$ cat config.mk
export PLATFORM = ihp-sg13g2
export DESIGN_NAME = simmem_rdata_responder_flat
export DESIGN_NICKNAME = d
export VERILOG_FILES = /design/src/rtl/simmem_pkg.sv /design/src/rtl/simmem_rdata_responder_if.sv /design/src/rtl/simmem_req_fifo.sv /design/src/rtl/simmem_rdata_responder.sv /design/src/flat_wrapper.sv
export SDC_FILE = /design/constraint.sdc
export NUM_CORES = 1
export LEC_CHECK = 0
export BUFFER_PORTS_ARGS = -buffer_cell sg13g2_buf_2
export CAP_MARGIN = 20
export CORE_MARGIN = 30
export CORE_UTILIZATION = 45
export DETAILED_ROUTE_END_ITERATION = 8
export PLACE_DENSITY = 0.64
export SYNTH_ARGS = -nofsm -noshare
export SYNTH_HDL_FRONTEND = slang
export SYNTH_SLANG_ARGS = --single-unit
$ cat constraint.sdc
create_clock -name clk_i -period 1.65 [get_ports clk_i]
set_input_delay 0.2475 -clock clk_i [delete_from_list [all_inputs] [get_ports clk_i]]
set_output_delay 0.2475 -clock clk_i [all_outputs]
set_load 0.1 [all_outputs]
$ cat src/rtl/simmem_pkg.sv
// Shared types and constants for the simulated-memory read path.
// The rdata responder adds its state enum, FIFO depth and beat helpers here.
package simmem_pkg;

  localparam int unsigned IDWidth             = 4;
  localparam int unsigned AddrWidth           = 16;
  localparam int unsigned BurstLenWidth       = 8;
  localparam int unsigned XDataWidth          = 32;
  localparam int unsigned WStrbWidth          = XDataWidth / 8;
  localparam int unsigned MaxReadDataBurstLen = 4;
  localparam int unsigned DelayWidth          = 4;
  localparam int unsigned BeatCntWidth        = $clog2(MaxReadDataBurstLen);

  localparam int unsigned RdataResponderFifoDepth = 4;
  localparam logic [WStrbWidth-1:0] RespOkay = {WStrbWidth{1'b0}};

  typedef struct packed {
    logic [IDWidth-1:0]       id;
    logic [AddrWidth-1:0]     addr;
    logic [BurstLenWidth-1:0] burst_length;
  } raddr_req_t;

  typedef struct packed {
    logic [IDWidth-1:0]    id;
    logic [XDataWidth-1:0] data;
    logic [WStrbWidth-1:0] response;
    logic                  last;
  } rdata_t;

  typedef enum logic [1:0] {
    IDLE  = 2'd0,
    WAIT  = 2'd1,
    BURST = 2'd2
  } rdata_responder_state_e;

  // Index of the final beat: burst_length clamped to the longest supported burst.
  function automatic logic [BeatCntWidth-1:0] last_beat_idx(input logic [BurstLenWidth-1:0] len);
    logic [BurstLenWidth-1:0] cap;
    logic [BeatCntWidth-1:0]  idx;
    cap = BurstLenWidth'(MaxReadDataBurstLen - 1);
    if (len >= cap) begin
      idx = BeatCntWidth'(MaxReadDataBurstLen - 1);
    end else begin
      idx = len[BeatCntWidth-1:0];
    end
    return idx;
  endfunction

  function automatic rdata_t make_beat(input raddr_req_t req,
                                       input logic [BeatCntWidth-1:0] idx,
                                       input logic last);
    rdata_t beat;
    beat.id       = req.id;
    beat.data     = XDataWidth'(req.addr) + XDataWidth'(idx);
    beat.response = RespOkay;
    beat.last     = last;
    return beat;
  endfunction

endpackage

$ cat src/rtl/simmem_rdata_responder_if.sv
// Read-address request and read-data beat channels of the rdata responder.
// The slave modport is the responder's view; master is the requester/consumer view.
interface simmem_rdata_responder_if;
  import simmem_pkg::*;

  logic       raddr_in_valid_i;
  logic       raddr_in_ready_o;
  raddr_req_t raddr_in_i;
  logic       rdata_out_valid_o;
  logic       rdata_out_ready_i;
  rdata_t     rdata_out_o;

  modport slave (
    input  raddr_in_valid_i,
    input  raddr_in_i,
    input  rdata_out_ready_i,
    output raddr_in_ready_o,
    output rdata_out_valid_o,
    output rdata_out_o
  );

  modport master (
    output raddr_in_valid_i,
    output raddr_in_i,
    output rdata_out_ready_i,
    input  raddr_in_ready_o,
    input  rdata_out_valid_o,
    input  rdata_out_o
  );

endinterface

$ cat src/rtl/simmem_req_fifo.sv
// Generic synchronous FIFO; pointers carry an extra MSB so full and empty
// are distinguished without a separate occupancy counter.
module simmem_req_fifo #(
  parameter int unsigned Width = 8,
  parameter int unsigned Depth = 4
) (
  input  logic             clk_i,
  input  logic             rst_ni,
  input  logic             push_i,
  input  logic [Width-1:0] data_i,
  input  logic             pop_i,
  output logic [Width-1:0] data_o,
  output logic             full_o,
  output logic             empty_o
);

  localparam int unsigned PtrWidth = $clog2(Depth);
  localparam logic [PtrWidth:0] PtrOne = {{PtrWidth{1'b0}}, 1'b1};

  logic [PtrWidth:0] wr_ptr_r;
  logic [PtrWidth:0] rd_ptr_r;
  logic [Width-1:0]  mem_r [Depth];
  logic              push_s;
  logic              pop_s;

  assign full_o  = (wr_ptr_r[PtrWidth] != rd_ptr_r[PtrWidth]) &&
                   (wr_ptr_r[PtrWidth-1:0] == rd_ptr_r[PtrWidth-1:0]);
  assign empty_o = (wr_ptr_r == rd_ptr_r);
  assign push_s  = push_i && !full_o;
  assign pop_s   = pop_i && !empty_o;
  assign data_o  = mem_r[rd_ptr_r[PtrWidth-1:0]];

  // Read/write pointer advance.
  always_ff @(posedge clk_i or negedge rst_ni) begin
    if (!rst_ni) begin
      wr_ptr_r <= {(PtrWidth+1){1'b0}};
      rd_ptr_r <= {(PtrWidth+1){1'b0}};
    end else begin
      if (push_s) begin
        wr_ptr_r <= wr_ptr_r + PtrOne;
      end
      if (pop_s) begin
        rd_ptr_r <= rd_ptr_r + PtrOne;
      end
    end
  end

  // Entry storage.
  always_ff @(posedge clk_i or negedge rst_ni) begin
    if (!rst_ni) begin
      for (int i = 0; i < Depth; i++) begin
        mem_r[i] <= {Width{1'b0}};
      end
    end else if (push_s) begin
      mem_r[wr_ptr_r[PtrWidth-1:0]] <= data_i;
    end
  end

endmodule

$ cat src/rtl/simmem_rdata_responder.sv
// Memory-side read responder: queues read-address requests and answers each,
// in order, with a read-data burst after a fixed latency.
module simmem_rdata_responder
  import simmem_pkg::*;
#(
  parameter int unsigned FifoDepth       = RdataResponderFifoDepth,
  parameter int unsigned ResponseLatency = 2
) (
  input  logic                     clk_i,
  input  logic                     rst_ni,
  simmem_rdata_responder_if.slave  bus
);

  localparam logic [DelayWidth-1:0]   LatLoad  = DelayWidth'(ResponseLatency);
  localparam logic [DelayWidth-1:0]   LatOne   = {{(DelayWidth-1){1'b0}}, 1'b1};
  localparam logic [BeatCntWidth-1:0] BeatZero = {BeatCntWidth{1'b0}};
  localparam logic [BeatCntWidth-1:0] BeatOne  = {{(BeatCntWidth-1){1'b0}}, 1'b1};

  rdata_responder_state_e  state_r;
  raddr_req_t              cur_req_r;
  raddr_req_t              fifo_head_s;
  logic [DelayWidth-1:0]   lat_cnt_r;
  logic [BeatCntWidth-1:0] beat_cnt_r;
  logic [BeatCntWidth-1:0] last_idx_s;
  logic [BeatCntWidth-1:0] next_beat_s;
  logic                    fifo_full_s;
  logic                    fifo_empty_s;
  logic                    fifo_pop_s;
  logic                    handshake_s;
  logic                    out_valid_r;
  rdata_t                  out_data_r;

  assign fifo_pop_s  = (state_r == IDLE) && !fifo_empty_s;
  assign handshake_s = out_valid_r && bus.rdata_out_ready_i;
  assign last_idx_s  = last_beat_idx(cur_req_r.burst_length);
  assign next_beat_s = beat_cnt_r + BeatOne;

  simmem_req_fifo #(
    .Width ($bits(raddr_req_t)),
    .Depth (FifoDepth)
  ) u_req_fifo (
    .clk_i   (clk_i),
    .rst_ni  (rst_ni),
    .push_i  (bus.raddr_in_valid_i),
    .data_i  (bus.raddr_in_i),
    .pop_i   (fifo_pop_s),
    .data_o  (fifo_head_s),
    .full_o  (fifo_full_s),
    .empty_o (fifo_empty_s)
  );

  assign bus.raddr_in_ready_o  = !fifo_full_s;
  assign bus.rdata_out_valid_o = out_valid_r;
  assign bus.rdata_out_o       = out_data_r;

  // Response FSM; the output beat is registered and only changes on entry to
  // BURST or on a handshake, so it is stable under backpressure.
  always_ff @(posedge clk_i or negedge rst_ni) begin
    if (!rst_ni) begin
      state_r     <= IDLE;
      cur_req_r   <= '{default: '0};
      lat_cnt_r   <= {DelayWidth{1'b0}};
      beat_cnt_r  <= BeatZero;
      out_valid_r <= 1'b0;
      out_data_r  <= '{default: '0};
    end else begin
      case (state_r)
        IDLE: begin
          if (!fifo_empty_s) begin
            cur_req_r  <= fifo_head_s;
            lat_cnt_r  <= LatLoad;
            beat_cnt_r <= BeatZero;
            if (ResponseLatency == 0) begin
              state_r     <= BURST;
              out_valid_r <= 1'b1;
              out_data_r  <= make_beat(fifo_head_s, BeatZero,
                                       last_beat_idx(fifo_head_s.burst_length) == BeatZero);
            end else begin
              state_r <= WAIT;
            end
          end
        end
        WAIT: begin
          if (lat_cnt_r <= LatOne) begin
            state_r     <= BURST;
            out_valid_r <= 1'b1;
            out_data_r  <= make_beat(cur_req_r, beat_cnt_r, beat_cnt_r == last_idx_s);
          end else begin
            lat_cnt_r <= lat_cnt_r - LatOne;
          end
        end
        BURST: begin
          if (handshake_s) begin
            if (beat_cnt_r == last_idx_s) begin
              state_r     <= IDLE;
              out_valid_r <= 1'b0;
              out_data_r  <= '{default: '0};
            end else begin
              beat_cnt_r <= next_beat_s;
              out_data_r <= make_beat(cur_req_r, next_beat_s, next_beat_s == last_idx_s);
            end
          end
        end
        default: begin
          state_r     <= IDLE;
          out_valid_r <= 1'b0;
          out_data_r  <= '{default: '0};
        end
      endcase
    end
  end

endmodule

$ cat src/flat_wrapper.sv
// flat-port wrapper written by rule: the top's interface ports become plain ports
module simmem_rdata_responder_flat import simmem_pkg::*;
#(
  parameter int unsigned FifoDepth       = RdataResponderFifoDepth,
  parameter int unsigned ResponseLatency = 2
)
  (clk_i, rst_ni, bus_raddr_in_valid_i, bus_raddr_in_i, bus_rdata_out_ready_i, bus_raddr_in_ready_o, bus_rdata_out_valid_o, bus_rdata_out_o);
  simmem_rdata_responder_if bus_i ();
  input  logic clk_i;
  input  logic rst_ni;
  input wire logic [$bits(bus_i.raddr_in_valid_i)-1:0] bus_raddr_in_valid_i;
  input wire logic [$bits(bus_i.raddr_in_i)-1:0] bus_raddr_in_i;
  input wire logic [$bits(bus_i.rdata_out_ready_i)-1:0] bus_rdata_out_ready_i;
  output wire logic [$bits(bus_i.raddr_in_ready_o)-1:0] bus_raddr_in_ready_o;
  output wire logic [$bits(bus_i.rdata_out_valid_o)-1:0] bus_rdata_out_valid_o;
  output wire logic [$bits(bus_i.rdata_out_o)-1:0] bus_rdata_out_o;
  assign bus_i.raddr_in_valid_i = bus_raddr_in_valid_i;
  assign bus_i.raddr_in_i = bus_raddr_in_i;
  assign bus_i.rdata_out_ready_i = bus_rdata_out_ready_i;
  assign bus_raddr_in_ready_o = bus_i.raddr_in_ready_o;
  assign bus_rdata_out_valid_o = bus_i.rdata_out_valid_o;
  assign bus_rdata_out_o = bus_i.rdata_out_o;
  simmem_rdata_responder #(.FifoDepth(FifoDepth), .ResponseLatency(ResponseLatency)) u_core (.clk_i(clk_i), .rst_ni(rst_ni), .bus(bus_i));
endmodule
==> results of run 1 <==
registers in the layout (all words and copies together) (netlist names):
signal,flops
u_core.u_req_fifo.wr_ptr_r,3
u_core.u_req_fifo.rd_ptr_r,3
u_core.u_req_fifo.mem_r,112
u_core.beat_cnt_r,2
u_core.cur_req_r,28
u_core.bus.rdata_out_o,22
u_core.lat_cnt_r,4
u_core.state_r,2
u_core.bus.rdata_out_valid_o,1
power groups by stage:
stage	registers (mW)	logic [mW]	clock network (mW)
floorplan	9.94	4.64	0
global placement	9.62	5.95	0
detailed placement	9.73	6.02	0
CTS	9.68	6.06	4.32
global route	9.85	6.48	4.51
finish	9.66	6.00	4.28
through the flow:
stage | power (mW) | utilization | hold slack, ns | setup TNS, ns | setup WS [ns]
CTS | 20.1 | 0.528 | 0.0604 | 0 | 0.139
global placement | 15.6 | 0.481 | 0.274 | 0 | 0.182
detailed placement | 15.7 | 0.481 | 0.279 | 0 | 0.151
global route | 20.8 | 0.528 | 0.0229 | 0 | 0.00299
finish | 19.9 | 0.528 | 0.0791 | 0 | 0.153
floorplan | 14.6 | - | 0.268 | -13.82 | -0.197
layout by cell type, fill, tap and decap left out, types with 4 or more instances in the layout:
master,netlist,final
and3_1,4,4
buf_16,1,17
a22oi_1,15,15
nand2_1,39,38
buf_8,6,34
dfrbpq_1,177,177
or2_1,5,5
buf_1,41,80
nor3_1,7,7
tielo,1,19
and4_1,4,4
a221oi_1,4,4
nor2_1,13,13
inv_1,10,25
xnor2_1,29,29
mux2_1,137,137
buf_2,18,70
mux4_1,28,28
nand3b_1,4,4
and2_1,13,13
xor2_1,11,11
nand3_1,26,26
o21ai_1,24,24
a21o_1,6,6
a21oi_1,10,10
nand4_1,5,5
area by class of cell:
cell class / instances / area [um2] / area share
flip-flops and latches: 177 / 8670 / 0.490
repair buffers: 152 / 1280 / 0.0726
inverters: 10 / 54.4 / 0.00308
clock inverters: 15 / 81.6 / 0.00461
tie cells: 19 / 138 / 0.00779
clock buffers: 49 / 1500 / 0.0850
multi-input cells: 399 / 5960 / 0.337
final timing paths:
check | startpoint | endpoint | depth (start not counted)
worst max-delay path | u_core.u_req_fifo.rd_ptr_r[0] | u_core.u_req_fifo.mem_r[54] | 6
worst min register to register | u_core.bus.rdata_out_o[10] | u_core.bus.rdata_out_o[10] | 2
max in group asynchronous | rst_ni | u_core.bus.rdata_out_o[14] | 4
worst max register to register | u_core.u_req_fifo.rd_ptr_r[0] | u_core.u_req_fifo.mem_r[54] | 6
worst min-delay path | bus_raddr_in_i[21] | u_core.u_req_fifo.mem_r[49] | 2
min in group asynchronous | rst_ni | u_core.u_req_fifo.mem_r[58] | 2
logic make-up (layout without fill, tap and decap cells):
group | count (synthesis) | in the layout | synth area share
DFF | 177 | 177 | 0.562
muxes | 165 | 165 | 0.230
and+or+nand+nor | 135 | 135 | 0.0791
buffers and inverters | 83 | 226 | 0.0521
AOI/OAI and AO/OA | 59 | 59 | 0.0392
xor gates and xnor gates | 40 | 40 | 0.0376
other | 1 | 19 | 0.000470
layer usage:
| metal | vias to the layer above | wire length [um] | track usage |
|---|---|---|---|
| Metal2 | 2479 | 14200 | 0.142 |
| Metal5 | - | 0 | 0 |
| Metal4 | 0 | 343 | 0 |
| Metal1 | 2804 | - | - |
| Metal3 | 51 | 12700 | 0.101 |
==> flow_summary.yaml, run 1 <==
die:
  die_area_um2: 60100
  placement_rows: 48
  coreArea_um2: 33500
  taps: 0
  die_x_um: 245
  die_y_um: 245
  io_pins: 75
  start_util: 0.461
cells_and_area:
  drive_above_1_share: 0.152
  nNetsFinal: 840
  fin_area_um2: 17700
  fin_cells: 821
  final.fill_count: 1758
  n_antenna_cell: 0
  synthToLayoutAreaGrowth_pct: 14.6
clocking:
  htree_levels: 5
  cts_root_buf: "buf_8"
  cts_sinks: 177
  cts_tree: "done"
  clk_pin_slew_ns: 0.03
  cts_buffer_depth: 3
  cts_hold_buf: 0
  cts.repair.resized: 0
  postCtsSetupBuffers: 0
  cts_made_buffers: 49
  clk_latency_ns: 0.39
placement:
  placed_cells: 757
  hpwlAfterDp_mm: 20.6
  gp_congestion: 0.540
  placed_area_um2: 16100
  port_buffers: 55
timing:
  hold_violations: 0
  fin_crit_sh: 0.908
  period_needed_ns: 1.50
  fanout_violations: 1
  maxSlewHeadroom: 0.843
  fmaxAchievable_mhz: 668
  setup_viol: 0
  rsz0062_at_grt: "false"
  slew_violations: 0
  fin_skew_ns: 0.0193
  max_slew.worst_pin.slew_ns: 0.393
pwr:
  comb_power_share: 0.301
  vdd_drop_max_mv: 38.1
  power_frac_seq: 0.484
  p_int_mw: 14.7
  p_clk_frac: 0.214
  power_density_nw_per_um2: 1130
  p_leak_nw: 1120
  swShare: 0.261
  switching_power_mw: 5.21
status:
  status: "finished with violations"
  violations: "max-fanout violations"
critical_path:
  crit_type: "reg -> reg"
  worstPathArrival_ns: 1.75
  worstPathMaxFanout: 7
  rrSetupSlack_ns: 0.15
  startpoint_type: "register"
  cp_num_buf_inv: 1
  crit_required_ns: 1.90
  critPathSlowestCell: "nand3b_1"
  critPathTopFamily: "simple AND/OR/NAND/NOR gates"
  path_cells: "xnor2_1 -> nand3_1 -> and2_1 -> nand3b_1 -> buf_1 -> mux2_1"
  endpoint_kind: "register"
  max_stage_delay_ns: 0.32
detailed_routing:
  drt_iter0_drc: 207
  drc_errors: 0
  firstDrtPassIters: 4
  drt-vias-per-instance: 6.50
  wire_per_inst_um: 33.1
  drt_wl_total_mm: 27.2
  drtAntennaViolNets: 0
  vias: 5334
logic_synthesis:
  yosys_register_bits: 177
  synth_top_area_frac: 0.562
  yosysMostFrequentCell: "dfrbpq_1"
  syn_avg_cell_area_um2: 23.4
  synthFlopType: "dfrbpq_1"
  ys_warn_count: 1
  yosysSeqAreaShare: 0.562
  synthesis.area_um2: 15400
  syn_inst: 660
  yosysTopAreaCell: "dfrbpq_1"
  synthTopCellsByArea: "dfrbpq_1 56%, mux2_1 16%, mux4_1 6.9%"
  yosys-top-cells-count: "177 x dfrbpq_1, 137 x mux2_1, 41 x buf_1"
  ys_types: 34
global_routing:
  first_global_vias: 5900
  grt_antenna_before_repair: 0
  overflow: 0
  grt_pass1_wl_mm: 41.8
  grt_max_degree: 17
  grt_usage: 0.0597
flow_run:
  cap_violations: 0
min_path:
  hold_path.class: "in -> reg"
No activity file was read; power rests on OpenSTA's default activity.
==> inputs of run 2 (changes only) <==
--- a/config.mk
+++ b/config.mk
@@ -8,9 +8,10 @@
 export BUFFER_PORTS_ARGS = -buffer_cell sg13g2_buf_2
 export CAP_MARGIN = 20
 export CORE_MARGIN = 30
-export CORE_UTILIZATION = 45
+export CORE_UTILIZATION = 50
 export DETAILED_ROUTE_END_ITERATION = 8
-export PLACE_DENSITY = 0.64
+export HOLD_SLACK_MARGIN = 0.08
+export PLACE_DENSITY = 0.7
 export SYNTH_ARGS = -nofsm -noshare
 export SYNTH_HDL_FRONTEND = slang
 export SYNTH_SLANG_ARGS = --single-unit
==> constraint.sdc (replaced) <==
create_clock -name clk_i -period 1.91 [get_ports clk_i]
set_input_delay 0.2865 -clock clk_i [delete_from_list [all_inputs] [get_ports clk_i]]
set_output_delay 0.2865 -clock clk_i [all_outputs]
set_load 0.1 [all_outputs]
==> flow_summary.yaml, run 2 (synthesis results as in run 1) <==
status:
  status: "finished with violations"
  violations: "max-fanout violations"
timing:
  slew_violations: 0
  fanout_violations: 1
  hold_violations: 0
  rsz0062_at_grt: "false"
  fin_tns_setup_ns: 0
  maxSlewHeadroom: 0.823
  setup_viol: 0
  period_needed_ns: 1.55
  max_slew.worst_pin.slew_ns: 0.443
  fin_skew_ns: 0.0110
  fmaxAchievable_mhz: 644
  fin_crit_sh: 0.813
clocking:
  postCtsSetupBuffers: 0
  cts_hold_buf: 0
  clk_pin_slew_ns: 0.03
  cts_made_buffers: 49
  cts_root_buf: "buf_8"
  cts_buffer_depth: 3
  cts_tree: "done"
  htree_levels: 5
  clk_latency_ns: 0.38
  cts.repair.resized: 0
  cts_sinks: 177
critical_path:
  max_stage_delay_ns: 0.28
  worstPathArrival_ns: 1.82
  startpoint_type: "register"
  worstPathMaxFanout: 6
  critPathSlowestCell: "nand3_1"
  crit_start: "u_core.cur_req_r[6]"
  crit_type: "reg -> reg"
  endpoint_kind: "register"
  cp_num_buf_inv: 1
  rr_worst_depth: 7
  path_cells: "or4_1 -> or2_1 -> a221oi_1 -> buf_1 -> nand3_1 -> nor2_1 -> or3_1"
  crit-reg2reg-launch: "u_core.cur_req_r[6]"
  rrSetupSlack_ns: 0.36
  cp.depth: 7
  critPathTopFamily: "simple AND/OR/NAND/NOR gates"
  crit_end: "u_core.bus.rdata_out_o[18]"
  crit_required_ns: 2.17
  regToRegEndpoint: "u_core.bus.rdata_out_o[18]"
global_routing:
  grt_antenna_before_repair: 0
  grtUsagemetal3: 0.112
  grt_max_degree: 17
  first_global_vias: 5967
  grt_usage: 0.0644
  use_metal4: 0
  grt_pass1_wl_mm: 41.2
  grtUsagemetal2: 0.150
  overflow: 0
  top_usage_layer: "Metal2"
detailed_routing:
  drtAntennaViolNets: 0
  route.metal3.wl_mm: 12.7
  firstDrtPassIters: 4
  wire_per_inst_um: 32.8
  drt-vias-per-instance: 6.67
  drc_errors: 0
  wl_metal4_um: 346
  vias: 5362
  drt_wl_total_mm: 26.4
  drt_iter0_drc: 183
  drt-metal2-wl_mm: 13.4
cells_and_area:
  multiInputGateArea_um2: 5960
  fin_cells: 804
  n_antenna_cell: 0
  regArea_um2: 8670
  final_cell_mix: "177 x dfrbpq_1, 137 x mux2_1, 73 x buf_1, 61 x buf_2, 39 x nand2_1"
  largest_reg_flops: 112
  final_common_cell: "dfrbpq_1"
  final.fill_count: 1471
  nNetsFinal: 823
  drive_above_1_share: 0.142
  largest_register: "u_core.u_req_fifo.mem_r"
  synthToLayoutAreaGrowth_pct: 13.4
die:
  die_y_um: 236
  io_pins: 75
  coreArea_um2: 30500
  start_util: 0.507
  die_area_um2: 55600
  die_x_um: 236
  taps: 0
  placement_rows: 46
placement:
  placed_cells: 740
  hpwlAfterDp_mm: 19.9
  gp_congestion: 0.519
  port_buffers: 55
flow_run:
  cap_violations: 0
min_path:
  hold_path.class: "in -> reg"
pwr:
  p_leak_nw: 948
  power_density_nw_per_um2: 976
  vdd_drop_max_mv: 12.1
-- run 2: cell count changes in the layout (fill, tap and decap cells not counted) --
cell,change
buf_8,-1
nand2_2,-1
buf_1,-7
nand2_1,+1
buf_4,+1
buf_2,-9
buf_16,-1
-- run 2: layout make-up --
| type | count | area share |
|---|---|---|
| multi-input cells | 399 | 0.340 |
| clock inverters | 15 | 0.00466 |
| inverters | 10 | 0.00311 |
| flip-flops and latches | 177 | 0.495 |
| tie cells | 19 | 0.00788 |
| clock buffers | 49 | 0.0859 |
| repair buffers | 135 | 0.0627 |
-- run 2: routing by layer --
metal | share of wire | up-vias
Metal3 | 0.48 | 61
Metal4 | 0.013 | 0
Metal2 | 0.51 | 2534
Metal5 | 0 | -
Metal1 | - | 2767
-- run 2: worst min path at each step --
stage / start / to / slack, ns / depth (start not counted)
floorplan: u_core.u_req_fifo.wr_ptr_r[2] / u_core.u_req_fifo.wr_ptr_r[2] / 0.27 / 1
global placement: u_core.bus.rdata_out_o[15] / u_core.bus.rdata_out_o[15] / 0.27 / 2
detailed placement: u_core.bus.rdata_out_o[6] / u_core.bus.rdata_out_o[6] / 0.27 / 2
CTS: bus_raddr_in_i[22] / u_core.u_req_fifo.mem_r[78] / 0.1 / 2
global route: bus_raddr_in_i[20] / u_core.u_req_fifo.mem_r[48] / 0.08 / 2
finish: bus_raddr_in_i[23] / u_core.u_req_fifo.mem_r[23] / 0.12 / 2
-- run 2: power breakdown --
part | internal, mW | switching [mW]
Combinational | 2.56 | 2.49
Sequential | 7.56 | 0.783
Clock | 2.51 | 1.19
Total | 12.6 | 4.46
-- run 2: metrics by stage --
| stage | total power [mW] | util | instance area [um2] | worst slack, ns | hold WS [ns] |
|---|---|---|---|---|---|
| after detailed placement | 13.5 | 0.523 | 15900 | 0.357 | 0.275 |
| after global placement | 13.3 | 0.523 | 15900 | 0.383 | 0.273 |
| after CTS | 17.2 | 0.575 | 17500 | 0.359 | 0.0993 |
| after global routing | 17.9 | 0.575 | 17500 | 0.250 | 0.0814 |
| after floorplan | 12.4 | - | 15600 | 0.000864 | 0.268 |
| final | 17.1 | 0.575 | 17500 | 0.357 | 0.124 |
==> inputs of run 3 (changes only) <==
--- a/config.mk
+++ b/config.mk
@@ -5,13 +5,14 @@
 export SDC_FILE = /design/constraint.sdc
 export NUM_CORES = 1
 export LEC_CHECK = 0
+export ABC_AREA = 1
 export BUFFER_PORTS_ARGS = -buffer_cell sg13g2_buf_2
 export CAP_MARGIN = 20
 export CORE_MARGIN = 30
 export CORE_UTILIZATION = 50
 export DETAILED_ROUTE_END_ITERATION = 8
 export HOLD_SLACK_MARGIN = 0.08
-export PLACE_DENSITY = 0.7
+export PLACE_DENSITY = 0.73
 export SYNTH_ARGS = -nofsm -noshare
 export SYNTH_HDL_FRONTEND = slang
 export SYNTH_SLANG_ARGS = --single-unit
==> constraint.sdc (replaced) <==
create_clock -name clk_i -period 1.37 [get_ports clk_i]
set_input_delay 0.2055 -clock clk_i [delete_from_list [all_inputs] [get_ports clk_i]]
set_output_delay 0.2055 -clock clk_i [all_outputs]
set_load 0.1 [all_outputs]
==> flow_summary.yaml, run 3 <==
clocking:
  cts_tree: "done"
  clk_latency_ns: 0.37
  cts_sinks: 177
  cts_made_buffers: 49
  clk_pin_slew_ns: 0.03
  cts_buffer_depth: 3
  cts_root_buf: "buf_8"
  htree_levels: 5
detailed_routing:
  drtAntennaViolNets: 0
  drt_iter0_drc: 377
  wire_per_inst_um: 24.4
  vias: 7236
  firstDrtPassIters: 4
  highest_layer: "Metal5"
  route.metal3.wl_mm: 13.3
  drt-metal2-wl_mm: 15.8
  wl_metal4_um: 868
  drc_errors: 0
  drt_wl_total_mm: 29.9
  drt-vias-per-instance: 5.89
pwr:
  vdd_drop_max_mv: 25.3
  total_power_mw: 23.9
  power_density_nw_per_um2: 1240
  p_leak_nw: 847
timing:
  maxSlewHeadroom: 0.904
  fin_crit_sh: 0.961
  rsz0062_at_grt: "true"
  slew_violations: 0
  holdWs_ns: 0.0879
  period_needed_ns: 1.32
  fin_tns_setup_ns: 0
  max_slew.worst_pin.slew_ns: 0.241
  fin_skew_ns: 0.00575
  setup_viol: 0
  fanout_violations: 1
  fmaxAchievable_mhz: 760
  hold_violations: 0
logic_synthesis:
  yosysTopAreaCell: "dfrbpq_1"
  ys_types: 29
  ys_warn_count: 1
  yosysMostFrequentCell: "dfrbpq_1"
  syn_avg_cell_area_um2: 16.0
  yosys_register_bits: 177
  yosys-top-cells-count: "177 x dfrbpq_1, 167 x nand2_1, 149 x o21ai_1"
  yosysSeqAreaShare: 0.553
  synth_top_area_frac: 0.553
  synthesis.area_um2: 15700
  syn_inst: 977
  synthFlopType: "dfrbpq_1"
  synthTopCellsByArea: "dfrbpq_1 55%, o21ai_1 8.6%, nand2_1 7.7%"
global_routing:
  grt_max_degree: 17
  grt_usage: 0.0711
  first_global_vias: 7358
  overflow: 0
  grt_pass1_wl_mm: 46.8
  grt_antenna_before_repair: 0
status:
  status: "finished with violations"
  violations: "max-fanout violations"
die:
  die_y_um: 237
  start_util: 0.510
  die_x_um: 237
  placement_rows: 46
  taps: 0
  io_pins: 75
  die_area_um2: 56200
  coreArea_um2: 30700
placement:
  hpwlAfterDp_mm: 22.8
  gp_congestion: 0.507
  port_buffers: 55
cells_and_area:
  final_common_cell: "dfrbpq_1"
  postLayoutCoreUtil: 0.626
  n_antenna_cell: 0
  drive_above_1_share: 0.191
  synthToLayoutAreaGrowth_pct: 22.7
  largest_register: "u_core.u_req_fifo.mem_r"
  final_cell_mix: "172 x dfrbpq_1, 149 x o21ai_1, 140 x nand2_1, 118 x buf_1, 85 x inv_1"
  largest_reg_flops: 112
  nNetsFinal: 1247
min_path:
  hold_path.class: "in -> reg"
critical_path:
  startpoint_type: "register"
  worstPathMaxFanout: 6
  endpoint_kind: "register"
  crit_type: "reg -> reg"
  worstPathArrival_ns: 1.57
  crit_required_ns: 1.63
flow_run:
  cap_violations: 0
## run 3: cell types whose count changed in the layout (fill, tap and decap cells not counted), moves of 21 or more
| cell | previous run | this run |
|---|---|---|
| inv_1 | 25 | 85 |
| buf_1 | 73 | 118 |
| nand2_2 | 0 | 44 |
| o21ai_1 | 24 | 149 |
| mux2_1 | 137 | 0 |
| nand2_1 | 39 | 140 |
| nor2_1 | 13 | 42 |
| a21o_1 | 6 | 29 |
| mux4_1 | 28 | 0 |
| nand2b_1 | 3 | 61 |
| dlygate4sd3_1 | 0 | 21 |
| nand3_1 | 26 | 60 |
| a21oi_1 | 10 | 31 |
## run 3: metal layers
| layer | global-route usage | vias up |
|---|---|---|
| Metal1 | - | 3834 |
| Metal2 | 0.176 | 3223 |
| Metal3 | 0.115 | 172 |
| Metal4 | 0 | 7 |
| Metal5 | 0 | - |
## run 3: final cells by class
class | instances | area, um2
Tie cell | 19 | 138
Clock inverter | 15 | 81.6
Fill cell | 1572 | 11500
Multi-Input combinational cell | 647 | 5960
Clock buffer | 49 | 1500
Inverter | 77 | 432
Sequential cell | 177 | 8680
Timing Repair Buffer | 244 | 2430
## run 3: kinds of logic after synthesis
| kind of cell | share of synthesized area |
|---|---|
| XOR/XNOR | 0.0130 |
| AO/OA/AOI/OAI | 0.154 |
| buffers and inverters | 0.0743 |
| other | 0.000463 |
| AND/OR/NAND/NOR | 0.205 |
| flip-flops | 0.553 |
## run 3: worst paths after layout
kind / from / to / slack [ns] / cells after the start
max: u_core.beat_cnt_r[1] / u_core.bus.rdata_out_o[11] / 0.05 / 14
min: bus_raddr_in_i[27] / u_core.u_req_fifo.mem_r[83] / 0.09 / 3
max in group asynchronous: rst_ni / u_core.u_req_fifo.mem_r[19] / 0.68 / 4
min in group asynchronous: rst_ni / u_core.u_req_fifo.mem_r[37] / 0.21 / 2
min reg2reg: u_core.u_req_fifo.mem_r[109] / u_core.u_req_fifo.mem_r[109] / 0.28 / 2
max reg2reg: u_core.beat_cnt_r[1] / u_core.bus.rdata_out_o[11] / 0.05 / 14
## run 3: what timing repair did
item	4_1_cts	5_1_grt
setup buffers	1	16
hold endpoints to repair	69	0
gates resized for setup	0	25
pin swaps	0	17
setup endpoints to repair	4	31
hold buffers	21	0
## run 3: worst max-delay path: stages, from the launching register on
cell	delay, ns
dfrbpq_2	0.21
inv_2	0.05
nand2_2	0.06
nand2_2	0.04
nand3_1	0.14
buf_2	0.14
nor2_2	0.07
inv_2	0.05
nor2_2	0.07
inv_1	0.04
nand3_1	0.06
buf_1	0.08
nand3_1	0.09
nand3_1	0.06
nand2_1	0.04
## run 3: through the flow
step | cells | setup WS [ns] | instance area, um2
5_1_grt | 1228 | -0.0235 | 19200
3_5_place_dp | 1126 | -0.00140 | 17100
6_report | 1228 | 0.0540 | 19200
2_1_floorplan | 995 | -0.403 | 16000
4_1_cts | 1212 | 0.000912 | 19000
3_3_place_gp | 1123 | 0.00380 | 17100
## run 3: report_power, final
part / internal, mW / switching, mW
Combinational: 2.91 / 4.72
Sequential: 10.3 / 0.819
Clock: 3.50 / 1.67
